## config.mk

```make
export PLATFORM = asap7
export DESIGN_NAME = zbreak
export DESIGN_NICKNAME = d
export VERILOG_FILES = /design/src/rtl/zbreak.sv
export SDC_FILE = /design/constraint.sdc
export NUM_CORES = 1
export LEC_CHECK = 0
export ABC_AREA = 1
export BUFFER_PORTS_ARGS = -buffer_cell BUFx2_ASAP7_75t_R
export CAP_MARGIN = 5
export CORE_MARGIN = 1
export CORE_UTILIZATION = 35
export CORNER = WC
export CTS_CLUSTER_DIAMETER = 10
export DETAILED_ROUTE_END_ITERATION = 10
export MAX_ROUTING_LAYER = M5
export SYNTH_ARGS = -nofsm -noshare
export SYNTH_HDL_FRONTEND = slang
export SYNTH_SLANG_ARGS = --single-unit
export TNS_END_PERCENT = 5
```

## constraint.sdc

```tcl
# times in ps, capacitances in fF
create_clock -name fclk -period 314 [get_ports fclk]
set_input_delay 47.1 -clock fclk [delete_from_list [all_inputs] [get_ports fclk]]
set_output_delay 47.1 -clock fclk [all_outputs]
set_load 2 [all_outputs]
```

## src/rtl/zbreak.sv

```systemverilog
// rtl/zbreak.sv - Z80 bus breakpoint unit driving the NMI generator's imm_nmi input
// Optional feature macro: ZBREAK_PASSCNT_EN (per-slot pass counts, adds wr_pcnt port).
module zbreak #(
  parameter int NUM_BP   = 2,
  parameter int FIRE_TMO = 15
) (
  input  logic        fclk,
  input  logic        rst_n,
  input  logic        zpos,
  input  logic        zneg,
  input  logic [15:0] a,
  input  logic        m1_n,
  input  logic        mreq_n,
  input  logic        rd_n,
  input  logic        wr_n,
  input  logic        in_nmi,
  input  logic [1:0]  bp_idx,
  input  logic [7:0]  din,
  input  logic        wr_alo,
  input  logic        wr_ahi,
  input  logic        wr_ctl,
  input  logic        clr_hit,
`ifdef ZBREAK_PASSCNT_EN
  input  logic        wr_pcnt,
`endif
  output logic        imm_nmi,
  output logic        hit_valid,
  output logic [1:0]  hit_idx,
  output logic        busy
);

  localparam logic [1:0] TYPE_EXEC = 2'b01;
  localparam logic [1:0] TYPE_RD   = 2'b10;
  localparam logic [1:0] TYPE_WR   = 2'b11;
  localparam int         CW        = (FIRE_TMO < 2) ? 1 : $clog2(FIRE_TMO + 1);

  typedef enum logic [1:0] {
    ST_ARMED,
    ST_FIRE,
    ST_WAIT_EXIT,
    ST_STEP
  } state_t;

  state_t              state_q, state_d;

  // slot configuration
  logic [15:0]         addr_q [NUM_BP];
  logic [1:0]          type_q [NUM_BP];
`ifdef ZBREAK_PASSCNT_EN
  logic [7:0]          pcnt_q [NUM_BP];
`endif

  // bus sampling and cycle qualifiers
  logic                m1_n_q, mreq_n_q, rd_n_q, wr_n_q;
  logic                cyc_m1, cyc_rd, cyc_wr;
  logic                cyc_m1_q, cyc_rd_q, cyc_wr_q;
  logic                ev_m1, ev_rd, ev_wr;

  // match evaluation
  logic [NUM_BP-1:0]   slot_match;
  logic [NUM_BP-1:0]   slot_fire;
  logic [1:0]          fire_idx;
  logic                eval_en;
  logic                fire_req;

  logic [CW-1:0]       cnt_q;
  logic                hit_valid_q;
  logic [1:0]          hit_idx_q;

  // Latch M1 on the Z80 rising edge and the strobes on the falling edge
  always_ff @(posedge fclk or negedge rst_n) begin
    if (!rst_n) begin
      m1_n_q   <= 1'b1;
      mreq_n_q <= 1'b1;
      rd_n_q   <= 1'b1;
      wr_n_q   <= 1'b1;
    end else begin
      if (zpos) m1_n_q <= m1_n;
      if (zneg) begin
        mreq_n_q <= mreq_n;
        rd_n_q   <= rd_n;
        wr_n_q   <= wr_n;
      end
    end
  end

  // Decode bus cycle kinds and flag their first fclk as a single event
  always_comb begin
    cyc_m1 = !m1_n_q && !mreq_n_q;
    cyc_rd = m1_n_q && !mreq_n_q && !rd_n_q;
    cyc_wr = !mreq_n_q && !wr_n_q;
    ev_m1  = cyc_m1 && !cyc_m1_q;
    ev_rd  = cyc_rd && !cyc_rd_q;
    ev_wr  = cyc_wr && !cyc_wr_q;
  end

  // Delayed qualifier copies for edge detection
  always_ff @(posedge fclk or negedge rst_n) begin
    if (!rst_n) begin
      cyc_m1_q <= 1'b0;
      cyc_rd_q <= 1'b0;
      cyc_wr_q <= 1'b0;
    end else begin
      cyc_m1_q <= cyc_m1;
      cyc_rd_q <= cyc_rd;
      cyc_wr_q <= cyc_wr;
    end
  end

  // Compare every slot against the event; lowest firing slot wins
  always_comb begin
    slot_match = '0;
    slot_fire  = '0;
    fire_idx   = 2'd0;
    for (int i = 0; i < NUM_BP; i++) begin
      slot_match[i] = (a == addr_q[i]) &&
                      (((type_q[i] == TYPE_EXEC) && ev_m1) ||
                       ((type_q[i] == TYPE_RD)   && ev_rd) ||
                       ((type_q[i] == TYPE_WR)   && ev_wr));
`ifdef ZBREAK_PASSCNT_EN
      slot_fire[i]  = slot_match[i] && (pcnt_q[i] == 8'd0);
`else
      slot_fire[i]  = slot_match[i];
`endif
    end
    for (int i = NUM_BP - 1; i >= 0; i--) begin
      if (slot_fire[i]) fire_idx = 2'(i);
    end
    eval_en  = (state_q == ST_ARMED) && !in_nmi;
    fire_req = eval_en && (|slot_fire);
  end

  // Slot programming; evaluation above always sees the pre-write values
  always_ff @(posedge fclk or negedge rst_n) begin
    if (!rst_n) begin
      for (int i = 0; i < NUM_BP; i++) begin
        addr_q[i] <= 16'h0000;
        type_q[i] <= 2'b00;
`ifdef ZBREAK_PASSCNT_EN
        pcnt_q[i] <= 8'd0;
`endif
      end
    end else begin
      for (int i = 0; i < NUM_BP; i++) begin
        if (wr_alo && (bp_idx == 2'(i))) addr_q[i][7:0]  <= din;
        if (wr_ahi && (bp_idx == 2'(i))) addr_q[i][15:8] <= din;
        if (wr_ctl && (bp_idx == 2'(i))) type_q[i]       <= din[1:0];
`ifdef ZBREAK_PASSCNT_EN
        if (wr_pcnt && (bp_idx == 2'(i))) begin
          pcnt_q[i] <= din;
        end else if (eval_en && slot_match[i] && (pcnt_q[i] != 8'd0)) begin
          pcnt_q[i] <= pcnt_q[i] - 8'd1;
        end
`endif
      end
    end
  end

  // Fire timeout: preloaded outside FIRE, counts zpos ticks while firing
  always_ff @(posedge fclk or negedge rst_n) begin
    if (!rst_n) begin
      cnt_q <= CW'(FIRE_TMO);
    end else if (state_q != ST_FIRE) begin
      cnt_q <= CW'(FIRE_TMO);
    end else if (zpos && (cnt_q != '0)) begin
      cnt_q <= cnt_q - 1'b1;
    end
  end

  // Hit status; a new hit overrides a simultaneous clear
  always_ff @(posedge fclk or negedge rst_n) begin
    if (!rst_n) begin
      hit_valid_q <= 1'b0;
      hit_idx_q   <= 2'd0;
    end else if (fire_req) begin
      hit_valid_q <= 1'b1;
      hit_idx_q   <= fire_idx;
    end else if (clr_hit) begin
      hit_valid_q <= 1'b0;
    end
  end

  // FSM state register
  always_ff @(posedge fclk or negedge rst_n) begin
    if (!rst_n) state_q <= ST_ARMED;
    else        state_q <= state_d;
  end

  // FSM next state: fire, wait for handler, skip the return fetch
  always_comb begin
    state_d = state_q;
    case (state_q)
      ST_ARMED:     if (fire_req) state_d = ST_FIRE;
      ST_FIRE: begin
        if (in_nmi)              state_d = ST_WAIT_EXIT;
        else if (cnt_q == '0)    state_d = ST_ARMED;
      end
      ST_WAIT_EXIT: if (!in_nmi) state_d = ST_STEP;
      ST_STEP:      if (ev_m1)   state_d = ST_ARMED;
      default:                   state_d = ST_ARMED;
    endcase
  end

  // FSM outputs; imm_nmi is decoded from state so reset drops it at once
  always_comb begin
    imm_nmi   = (state_q == ST_FIRE);
    busy      = (state_q != ST_ARMED);
    hit_valid = hit_valid_q;
    hit_idx   = hit_idx_q;
  end

endmodule

```

---- Word-level counts from Yosys, hierarchy flattened ----
Cells that the tools add are included.
W data, S select, Z words.
word-level totals
  register bits ........................... 52
  bits in latches ......................... 0
  bits in writable memories ............... 0
  bits in read-only memories .............. 0
  logic and storage cells ................. 92
  memories kept ........................... 0
operators by class
  add/sub/neg operators ................... 1
  multipliers ............................. 0
  divide/modulo/power cells ............... 0
  $lt $le $gt $ge ......................... 0
  equal/unequal tests ..................... 17
  shift operators ......................... 0
  muxes and demuxes ....................... 12
  bitwise gates (word level) .............. 0
  reductions and logical operators ........ 45
operators by type and width
  operator               number
  $eq A16 B16 Y1         2
  $logic_and A1 B1 Y1    24
  $eq A2 B2 Y1 const B   6
  $mux W2                6
  $eq A2 B1 Y1 const B   4
  $logic_not A1 Y1       8
  $mux W4                2
  $pmux W2 S4            1
  $ne A2 B2 Y1 const B   3
  $reduce_bool A2 Y1     3
  $logic_not A2 Y1       2
  $logic_not A4 Y1       1
  $logic_or A1 B1 Y1     4
  $reduce_and A4 Y1      1
  $reduce_bool A4 Y1     1
  $sub A4 B1 Y4 const B  1
  $mux W1                3
  $ne A3 B2 Y1 const B   1
  $ne A2 B1 Y1 const B   1
  $reduce_or A2 Y1       1

---- Longest topological paths before layout ----
Gate-level depths: netlist of run 1.
  depth after elaboration ................. 12
  mapped depth ............................ 8
  mapped depth without buffers ............ 8

---- Worst setup path before layout of run 1 ----
Ideal clock, no wire load.
  path kind ............................... register to register
  start ................................... reg state_q[0]
  end ..................................... reg hit_valid_q (netlist: hit_valid)
  library setup time ...................... 14.1 ps
  arrival time ............................ 331.4 ps
  required time ........................... 299.9 ps
  path slack .............................. -31.4 ps
  cell stages (with the launch flop) ...... 9
  buffers on the path ..................... 0
  clock period less this slack ............ 345.4 ps
  path through ............................ DFFASRHQNx1 > NAND2x2 > NOR2x2 > NAND2x1 > NOR2x1 > NAND2x1 > NOR2x1 > AOI22x1 > OAI21x1
between the ends
  cells in the longest elaborated chain, start to end .. 4
RTL lines
  item                                           line  RTL
  start: declaration                             44    state_t state_q, state_d;
  start signal: assignment                       186   else state_q <= state_d;
  $logic_not A2 Y1 *                             129   eval_en = (state_q == ST_ARMED) && !in_nmi;
  $logic_and A1 B1 Y1 *                          129
  $logic_and A1 B1 Y1 *                          130   fire_req = eval_en && (|slot_fire);
  $mux W1 or $reduce_bool A2 Y1 (tied branches)  --
  end signal: assignment                         173   hit_valid_q <= 1'b0;
  end signal: assignment                         176   hit_valid_q <= 1'b1;
  end signal: assignment                         179   hit_valid_q <= 1'b0;
  end: declaration                               67    logic hit_valid_q;
Every way passes the cells marked *; elsewhere a longest branch is shown, timed or not.
A chain may end at the register's enable or synchronous reset.

---- Final worst setup path of run 1 ----
  start ................................... reg state_q[1]
  end ..................................... out imm_nmi
between the ends
  cells in the longest elaborated chain, start to end .. 1
RTL lines
  item              line  RTL
  $eq A2 B1 Y1      206   imm_nmi = (state_q == ST_FIRE);
  end: declaration  26    output logic imm_nmi,
Every way passes these cells.

==> reports/results.tsv, run 1 <==
stage	metric	value	unit
worst_setup_path	reg2reg_from	state_q[0]$_DFFE_PN0P_	
floorplanning	core	117	µm²
final_layout	fillers	647	
worst_setup_path	cp-start-kind	register	
worst_setup_path	rrSetupSlack	-42	ps
min_path	hold_path_depth	2	
worst_setup_path	slowest_delay	124	ps
routing	wl	738	µm
pwr	p_per_area	8360	mW/mm²
clock_network	cts_buffer_depth	2	
worst_setup_path	critical_path.top_delay_family	flip-flops	
yosys	yosysWarnings	1	
routing	dr.pass1.iters	3	
worst_setup_path	cp_slowest_cell	DFFASRHQNx1	
yosys	netlist_instances	277	
worst_setup_path	r2r_cells	8	
pwr	max-vdd-ir-drop	0.00288	V
routing	first_iter_violations	44	
global_routing	grt_usage	7.51	%
clock_network	clkSinkCount	51	
clock_network	clkTransAtPathRegs	41	ps
place	gp_congestion	0.560	
outcome	status	complete, but fails checks	
worst_setup_path	crit_type	register to output port	
clock_network	cts_tree	built	
final_layout	layout-drive-gt1-share	38.0	%
yosys	yosysSeqAreaShare	46.4	%
sta	fmaxAchievable	2770	MHz
worst_setup_path	cp_max_fo	3	
sta	finalCritPeriodShare	115	%
sta	timing.hold.ws	3.85	ps
sta	worst_slew_pin_slew	122	ps
clock_network	cts_htree_levels	2	
sta	finalHoldViolations	0	
routing	viasPerCell	5.23	
routing	postRouteAntennaNets	0	
sta	tns	-178	ps
global_routing	grt_max_degree	34	
yosys	syn_avg_cell_area	0.150	µm²
routing	drc	0	
floorplanning	chipHeight	12.9	µm
yosys	syn_area	41.7	µm²
sta	rsz0062_at_grt	true	
sta	period_needed	361	ps
global_routing	grt_pass1_wl	1.25	mm
global_routing	grt_busiest_layer	M2	
place	port_buffers	42	
worst_setup_path	crit_top_cell	BUFx6f	
pwr	leakage	487	nW
outcome	violations	setup timing	
global_routing	m3_usage	11.2	%
global_routing	grt_use_m2	13.6	%
sta	finalSetupViolCount	6	
sta	finalWorstSetupSlack	-47.0	ps
clock_network	worstSkewPairLatency	85	ps
clock_network	clockRootBuffer	BUFx4	
yosys	synth_cell_types	27	
job	cap_violations	0	
min_path	hp-class	input pin to register	
sta	maxSlewViolCount	0	
routing	wl_per_cell	1.41	µm
place	dp_hpwl	561	µm
floorplanning	start_util	35.6	%
final_layout	layout.nets	480	
floorplanning	num_rows	40	
global_routing	grt_util_m4	1.35	%
worst_setup_path	cp_cell_sequence	INVx2, NOR2x2, BUFx6f, BUFx6f	
global_routing	grt_pass1_vias	2784	
routing	vias	2732	
final_layout	syn2layout_area_growth	32.9	%
min_path	worstHoldEndpoint	m1_n_q$_DFFE_PN1P_	
sta	fin_skew	5.92	ps
place	pre_cts_ws	-21.6	ps
yosys	synth-seq-cells	51	
final_layout	antenna_cells	0	
worst_setup_path	worst_r2r_endpoint	state_q[0]$_DFFE_PN0P_	
final_layout	final_core_util	47.3	%
min_path	hp-start	zpos	
sta	maxSlewHeadroom	61.9	%
floorplanning	io_pins	44	
worst_setup_path	worstPathArrival	314	ps
global_routing	overflow	0	
floorplanning	die-area	167	µm²
worst_setup_path	cp.required	267	ps
clock_network	cts_buffers	5	
worst_setup_path	critPathCaptureType	output port	
floorplanning	fp.dieW	12.9	µm
worst_setup_path	crit_buf_inv	3	
repair_timing:
item / 4_1_cts / 5_1_grt
setup buffers: 4 / 0
hold buffers: 19 / 0
hold endpoints to repair: 45 / 0
pin swaps: 4 / 2
endpoints found under the setup margin: 6 / 6
resized for setup: 12 / 1
flip-flops by register name (all words and copies together) (netlist names), 2 cells and up:
signal and count:
type_q 4, state_q 2, addr_q 32, cnt_q 4
worst max-delay path by stage:
stage	endpoint	depth (start not counted)	slack, ps	from
3_3_place_gp	state_q[0]$_DFFE_PN0P_	7	-15	state_q[0]$_DFFE_PN0P_
4_1_cts	imm_nmi	4	-50	state_q[1]$_DFFE_PN0P_
3_5_place_dp	hit_valid$_DFFE_PN0P_	8	-22	state_q[1]$_DFFE_PN0P_
5_1_grt	imm_nmi	4	-57	state_q[1]$_DFFE_PN0P_
2_1_floorplan	hit_valid$_DFFE_PN0P_	8	-31	state_q[0]$_DFFE_PN0P_
6_report	imm_nmi	4	-47	state_q[1]$_DFFE_PN0P_
synthesized netlist by cell type:
| cell type | count | share of area, % |
|---|---|---|
| XNOR2x2 | 10 | 3.8 |
| NOR3x2 | 2 | 1.4 |
| OAI21x1 | 6 | 1.7 |
| NOR2x2 | 2 | 0.70 |
| AO221x1 | 1 | 0.35 |
| AND3x1 | 6 | 1.3 |
| NAND2x1 | 19 | 4.0 |
| AND4x1 | 1 | 0.24 |
| BUFx3 | 2 | 0.42 |
| AOI22x1 | 3 | 1.0 |
| DFFASRHQNx1 | 51 | 46 |
| INVx1 | 19 | 2.0 |
| XOR2x2 | 18 | 6.9 |
| NOR2x1 | 65 | 14 |
| OR2x2 | 1 | 0.21 |
| TIELOx1 | 1 | 0.10 |
| NAND3x1 | 3 | 1.2 |
| AOI21x1 | 5 | 1.4 |
| AO21x1 | 41 | 8.6 |
| BUFx2 | 5 | 0.87 |
| OA21x2 | 1 | 0.24 |
| AOI221x1 | 1 | 0.49 |
| INVx2 | 3 | 0.42 |
| NAND2x2 | 3 | 1.0 |
| OR3x1 | 3 | 0.63 |
| AND2x2 | 4 | 0.84 |
| TIEHIx1 | 1 | 0.10 |
stage by stage:
stage	std cells	power, mW	area [µm²]
after floorplan	327	0.300	43.9
after global placement	491	0.356	52.4
after CTS	522	0.467	55.4
after global routing	522	0.482	55.4
after detailed placement	491	0.358	52.4
final	522	0.463	55.4
cells by family after synthesis:
group,after synthesis,synth area share [%]
XOR/XNOR,28,10.8
flip-flops,51,46.4
other,2,0.210
buffers and inverters,29,3.71
AND/OR/NAND/NOR,109,25.1
AO/OA/AOI/OAI,58,13.8
placed cells by master (no fill, tap or decap), types with 2 or more instances in the layout:
cell type      n
BUFx2        104
NOR2x1        65
DFFASRHQNx1   51
TIEHIx1       51
AO21x1        41
NAND2x1       19
INVx1         18
XOR2x2        18
XNOR2x2       10
AND3x1         6
OAI21x1        6
AOI21x1        5
BUFx4          5
INVx2          4
AND2x2         4
BUFx6f         4
BUFx3          4
NAND2x2        3
AOI22x1        3
NAND3x1        3
OR3x1          3
NOR2x2         2
NOR3x2         2
layer usage:
layer	share of wire, %	wire length (µm)
M2	44	322
M3	47	347
M4	4.7	35
M5	4.5	33
M6	0	0
M7	0	0
cell type report:
| class | instances | area, µm² | area share [%] |
|---|---|---|---|
| tie | 52 | 2.27 | 4.11 |
| clock inverter | 1 | 0.0729 | 0.132 |
| tap | 80 | 2.33 | 4.21 |
| timing repair buffer | 114 | 8.75 | 15.8 |
| sequential | 51 | 19.3 | 34.9 |
| inverter | 22 | 1.02 | 1.84 |
| multi-input combinational | 195 | 20.7 | 37.4 |
| clock buffer | 7 | 0.889 | 1.61 |
power by group:
group | switching (mW) | leakage (nW) | internal (mW)
sequential | 0.0191 | 120 | 0.154
combinational | 0.0878 | 349 | 0.112
clock | 0.0469 | 16.9 | 0.0425
total | 0.154 | 487 | 0.309
No activity file was read; power rests on OpenSTA's default activity.
==> run 2: changes to the inputs <==
--- a/config.mk
+++ b/config.mk
@@ -6,13 +6,14 @@
 export NUM_CORES = 1
 export LEC_CHECK = 0
 export ABC_AREA = 1
-export BUFFER_PORTS_ARGS = -buffer_cell BUFx2_ASAP7_75t_R
 export CAP_MARGIN = 5
 export CORE_MARGIN = 1
 export CORE_UTILIZATION = 35
 export CORNER = WC
 export CTS_CLUSTER_DIAMETER = 10
 export DETAILED_ROUTE_END_ITERATION = 10
+export DONT_BUFFER_PORTS = 1
+export HOLD_SLACK_MARGIN = 8.0
 export MAX_ROUTING_LAYER = M5
 export SYNTH_ARGS = -nofsm -noshare
 export SYNTH_HDL_FRONTEND = slang
==> run 2 against run 1 <==
Compared with the run above:
- the flow still finishes with violations (setup timing)
- clock skew up 0.53 ps
- clock-buffer cell count decreased by 1
- sequential power is essentially flat
- register-to-register slack better by 17 ps
- clock power decreased by 14%
- via count increased by 0.33%
- sequential share of layout area rose by 1.0 points
- maximum frequency grew 5.9%
==> reports/results.tsv, run 2 (synthesized netlist as in run 1, its figures left out) <==
stage	metric	value	unit
sta	worst_slew_pin_slew	124	ps
sta	finalSetupViolCount	6	
sta	finalHoldViolations	0	
pwr	p_per_area	8110	mW/mm²
final_layout	largest_reg_flops	32	
clock_network	clockRootBuffer	BUFx4	
final_layout	syn2layout_area_growth	29.1	%
sta	maxSlewViolCount	0	
sta	maxSlewHeadroom	61.3	%
outcome	status	complete, but fails checks	
sta	fin_skew	6.46	ps
pwr	leakage	460	nW
final_layout	finalInstanceArea	53.8	µm²
pwr	design_power_total	0.437	mW
worst_setup_path	cp_max_fo	2	
routing	wl	757	µm
worst_setup_path	reg2reg_from	state_q[0]$_DFFE_PN0P_	
global_routing	grt_max_degree	52	
worst_setup_path	worst_r2r_endpoint	hit_valid$_DFFE_PN0P_	
floorplanning	start_util	35.6	%
routing	wl_per_cell	1.50	µm
sta	period_needed	341	ps
routing	postRouteAntennaNets	0	
worst_setup_path	cp_slowest_cell	DFFASRHQNx1	
clock_network	clkSinkCount	51	
place	gp_congestion	0.562	
final_layout	final_common_cell	BUFx2	
final_layout	fillers	595	
place	placed_area	49.2	µm²
min_path	hp-start	clr_hit	
sta	rsz0062_at_grt	true	
final_layout	largest-register	addr_q	
min_path	hold_path_depth	4	
min_path	hp-class	input pin to register	
clock_network	cts_tree	built	
global_routing	grt_usage	7.66	%
floorplanning	core	117	µm²
clock_network	worstSkewPairLatency	86	ps
floorplanning	io_pins	44	
floorplanning	die-area	167	µm²
final_layout	final_cell_mix	87 x BUFx2, 65 x NOR2x1, 51 x DFFASRHQNx1, 51 x TIEHIx1, 41 x AO21x1	
worst_setup_path	crit_top_cell	BUFx3	
floorplanning	num_rows	40	
sta	tns	-112	ps
worst_setup_path	critPathCaptureType	output port	
min_path	worstHoldEndpoint	hit_valid$_DFFE_PN0P_	
routing	wl_m4	56	µm
clock_network	cts_htree_levels	2	
sta	fmaxAchievable	2930	MHz
place	dp_cells	447	
routing	dr.pass1.iters	3	
worst_setup_path	rrSetupSlack	-24	ps
clock_network	cts_buffers	5	
sta	finalWorstSetupSlack	-26.7	ps
place	port_buffers	0	
final_layout	final_core_util	45.9	%
worst_setup_path	r2r_cells	9	
outcome	violations	setup timing	
final_layout	reg.largest.list	addr_q (32), cnt_q (4), type_q (4)	
clock_network	clkTransAtPathRegs	42	ps
worst_setup_path	cp_cell_sequence	BUFx3, NAND2x2, BUFx3	
place	dp_hpwl	552	µm
final_layout	instances_no_fill	504	
job	cap_violations	0	
pwr	max-vdd-ir-drop	0.00324	V
routing	route.m3.wl	351	µm
final_layout	layout.nets	462	
worst_setup_path	slowest_delay	108	ps
worst_setup_path	worstPathArrival	294	ps
final_layout	layout-drive-gt1-share	34.9	%
global_routing	grt_pass1_wl	1.25	mm
routing	viasPerCell	5.44	
global_routing	overflow	0	
routing	vias	2741	
floorplanning	chipHeight	12.9	µm
sta	finalCritPeriodShare	109	%
worst_setup_path	crit_type	register to output port	
worst_setup_path	cp.required	267	ps
clock_network	cts_buffer_depth	2	
routing	drc	0	
routing	wl_m2	311	µm
floorplanning	fp.dieW	12.9	µm
routing	first_iter_violations	96	
global_routing	grt_pass1_vias	2597	
worst_setup_path	cp-start-kind	register	
final_layout	antenna_cells	0	
==> run 2: changes by cell type in the layout (fill, tap and decap cells not counted), sizes merged <==
cell	change
BUF	-19
INV	+1
==> run 2: how the worst max path moves through the flow <==
stage                                      start                endpoint  slack [ps]  cells past startpoint
after floorplan           state_q[0]$_DFFE_PN0P_   hit_valid$_DFFE_PN0P_         -31                      8
after global placement    state_q[0]$_DFFE_PN0P_  state_q[0]$_DFFE_PN0P_         -14                      7
after detailed placement  state_q[0]$_DFFE_PN0P_  state_q[0]$_DFFE_PN0P_         -21                      7
after CTS                 state_q[0]$_DFFE_PN0P_                    busy         -30                      3
after global routing      state_q[0]$_DFFE_PN0P_   hit_valid$_DFFE_PN0P_         -42                      9
final                     state_q[0]$_DFFE_PN0P_                    busy         -27                      3
==> run 2: cell type report <==
type | count | area, µm² | share of cell area, %
Inverter | 22 | 1.01 | 1.87
Timing Repair Buffer | 96 | 7.44 | 13.8
Clock buffer | 6 | 0.583 | 1.08
Tap cell | 80 | 2.33 | 4.33
Multi-Input combinational cell | 195 | 20.7 | 38.5
Sequential cell | 51 | 19.3 | 35.9
Tie cell | 52 | 2.27 | 4.23
Clock inverter | 2 | 0.146 | 0.271
==> run 2: through the flow <==
stage / hold slack, ps / worst slack (ps)
global placement: 10.3 / -13.8
finish: 13.2 / -26.7
floorplan: 4.26 / -31.4
global route: 7.96 / -41.9
detailed placement: 10.3 / -21.4
CTS: 8.72 / -30.4
==> run 2: timing repair <==
item | CTS | global route
endpoints found under the setup margin | 6 | 6
hold buffers | 45 | 2
cloned | 0 | 0
setup buffers | 2 | 0
pin swaps | 2 | 5
endpoints found under the hold margin | 97 | 2
==> run 2: power by group <==
| group | leakage, nW | internal [mW] | switching (mW) |
|---|---|---|---|
| clock network | 11.3 | 0.0272 | 0.0494 |
| registers | 120 | 0.154 | 0.0182 |
| logic | 328 | 0.104 | 0.0838 |
==> run 2: worst max-delay path: cells and delay by family (launching register included) <==
| kind | cells | cell delay, ps |
|---|---|---|
| flip-flops | 1 | 108 |
| buffers and inverters | 2 | 80 |
| AND/OR/NAND/NOR | 1 | 20 |
==> run 2: per-layer routing <==
layer | part of all wire [%] | track usage [%]
M2 | 41 | 13.2
M3 | 46 | 11.3
M4 | 7.4 | 2.24
M5 | 4.9 | 2.14
M6 | 0 | -
M7 | 0 | -
==> run 3: changes to the inputs <==
--- a/config.mk
+++ b/config.mk
@@ -10,6 +10,7 @@
 export CORE_MARGIN = 1
 export CORE_UTILIZATION = 35
 export CORNER = WC
+export CTS_BUF_LIST = BUFx8_ASAP7_75t_R
 export CTS_CLUSTER_DIAMETER = 10
 export DETAILED_ROUTE_END_ITERATION = 10
 export DONT_BUFFER_PORTS = 1
==> run 3 against run 2 <==
Compared with the run above:
- non-clock buffer count shrank 22
- largest cell class unchanged
- via count shrank 2.7%
- the flow still finishes with violations (setup timing)
- worst setup slack gained 13 ps
- power grew 2.0%
==> reports/results.tsv, run 3 (synthesized netlist as in run 1, its figures left out) <==
stage	metric	value	unit
final_layout	layout.nets	440	
outcome	violations	setup timing	
clock_network	clkTransAtPathRegs	27	ps
clock_network	cts_buffer_depth	2	
outcome	status	complete, but fails checks	
worst_setup_path	crit_end	imm_nmi	
final_layout	final_common_cell	BUFx2	
min_path	hp-class	input pin to register	
floorplanning	num_rows	40	
final_layout	multi_input_comb_area	20.7	µm²
worst_setup_path	worstPathArrival	281	ps
worst_setup_path	rrSetupSlack	-14	ps
worst_setup_path	cp_max_fo	3	
worst_setup_path	cp-start-kind	register	
final_layout	fillers	585	
final_layout	syn2layout_area_growth	25.6	%
worst_setup_path	cp.required	267	ps
worst_setup_path	cp_slowest_cell	DFFASRHQNx1	
floorplanning	chipHeight	12.9	µm
clock_network	clkSinkCount	51	
clock_network	cts_tree	built	
routing	wl_m4	58	µm
routing	route.m3.wl	347	µm
worst_setup_path	startpoint	state_q[1]$_DFFE_PN0P_	
clock_network	worstSkewPairLatency	70	ps
final_layout	final_cell_mix	67 x BUFx2, 65 x NOR2x1, 51 x DFFASRHQNx1, 51 x TIEHIx1, 41 x AO21x1	
floorplanning	fp.dieW	12.9	µm
sta	maxSlewHeadroom	61.2	%
routing	first_iter_violations	61	
floorplanning	die-area	167	µm²
global_routing	grt_max_degree	52	
floorplanning	start_util	35.6	%
final_layout	largest-register	addr_q	
routing	dr.pass1.iters	3	
sta	finalWorstSetupSlack	-13.6	ps
routing	viasPerCell	5.53	
sta	maxSlewViolCount	0	
global_routing	overflow	0	
global_routing	grt_pass1_wl	1.22	mm
floorplanning	io_pins	44	
sta	worst_slew_pin_slew	124	ps
floorplanning	core	117	µm²
min_path	hold_path_depth	3	
place	gp_congestion	0.562	
routing	postRouteAntennaNets	0	
place	placed_area	49.2	µm²
clock_network	cts_buffers	5	
place	port_buffers	0	
worst_setup_path	slowest_delay	117	ps
worst_setup_path	worst_r2r_endpoint	state_q[0]$_DFFE_PN0P_	
final_layout	largest_reg_flops	32	
final_layout	layout-drive-gt1-share	31.1	%
sta	fin_skew	3.83	ps
final_layout	finalInstanceArea	52.4	µm²
sta	fmaxAchievable	3050	MHz
clock_network	clockRootBuffer	BUFx8	
pwr	p_per_area	8510	mW/mm²
routing	wl_m2	310	µm
worst_setup_path	r2r_cells	7	
routing	drc	0	
final_layout	regArea	19.3	µm²
sta	finalHoldViolations	0	
sta	tns	-41.1	ps
sta	finalCritPeriodShare	104	%
routing	vias	2667	
job	cap_violations	0	
global_routing	grt_pass1_vias	2501	
routing	wl	753	µm
sta	rsz0062_at_grt	true	
worst_setup_path	critPathCaptureType	output port	
place	dp_hpwl	552	µm
pwr	leakage	440	nW
clock_network	cts_htree_levels	2	
sta	period_needed	328	ps
final_layout	reg.largest.list	addr_q (32), cnt_q (4), type_q (4)	
final_layout	antenna_cells	0	
pwr	max-vdd-ir-drop	0.00351	V
worst_setup_path	cp_cell_sequence	INVx2, NOR2x2, BUFx3	
sta	finalSetupViolCount	4	
routing	wl_per_cell	1.56	µm
worst_setup_path	reg2reg_from	state_q[0]$_DFFE_PN0P_	
worst_setup_path	crit_type	register to output port	
global_routing	grt_usage	7.54	%
[run 3: layer usage]
layer / vias up / GRT usage, % / part of all wire, %
M7: - / - / 0
M6: 0 / - / 0
M5: 0 / 2.16 / 4.6
M4: 30 / 2.31 / 7.7
M3: 115 / 11.2 / 46
M2: 1448 / 12.7 / 41
M1: 1074 / - / -
[run 3: stage by stage]
stage	instances	worst slack [ps]	power, mW	hold WS (ps)	utilization [%]
4_1_cts	482	-17.1	0.450	8.67	44.7
6_report	482	-13.6	0.446	10.2	44.7
3_5_place_dp	447	-21.4	0.340	10.3	42.0
5_1_grt	482	-30.4	0.463	8.54	44.7
2_1_floorplan	327	-31.4	0.300	4.26	-
3_3_place_gp	447	-13.8	0.339	10.3	42.0
[run 3: what timing repair did]
item	in CTS	in global routing
setup buffers	3	0
endpoints found under the hold margin	94	0
hold buffers	24	0
pin swaps	4	3
endpoints found under the setup margin	6	6
[run 3: power breakdown]
part	total [mW]	leakage (nW)	switching (mW)	internal (mW)
clock	0.0955	19.0	0.0503	0.0451
combinational	0.176	300	0.0804	0.0955
sequential	0.174	120	0.0189	0.155
[run 3: worst min-delay path by stage]
stage            start                endpoint  slack (ps)
6_report       clr_hit   hit_valid$_DFFE_PN0P_          10
5_1_grt         in_nmi  state_q[1]$_DFFE_PN0P_           9
4_1_cts         in_nmi  state_q[1]$_DFFE_PN0P_           9
3_5_place_dp     rst_n      wr_n_q$_DFFE_PN1P_          10
3_3_place_gp     rst_n      wr_n_q$_DFFE_PN1P_          10
2_1_floorplan    rst_n    cnt_q[0]$_DFFE_PN1P_           4
[run 3: layout make-up]
class	instances	share of cell area, %
clock buffers	5	1.67
clock inverters	3	0.362
repair buffers	74	10.8
flip-flops and latches	51	36.9
inverters	22	1.92
well taps	80	4.45
tie cells	52	4.34
multi-input cells	195	39.6
[run 3: worst max-delay path: cells and delay by family (launching register included)]
kind	cells	cell delay (ps)
simple gates	1	22
buf+inv	2	70
flops	1	117
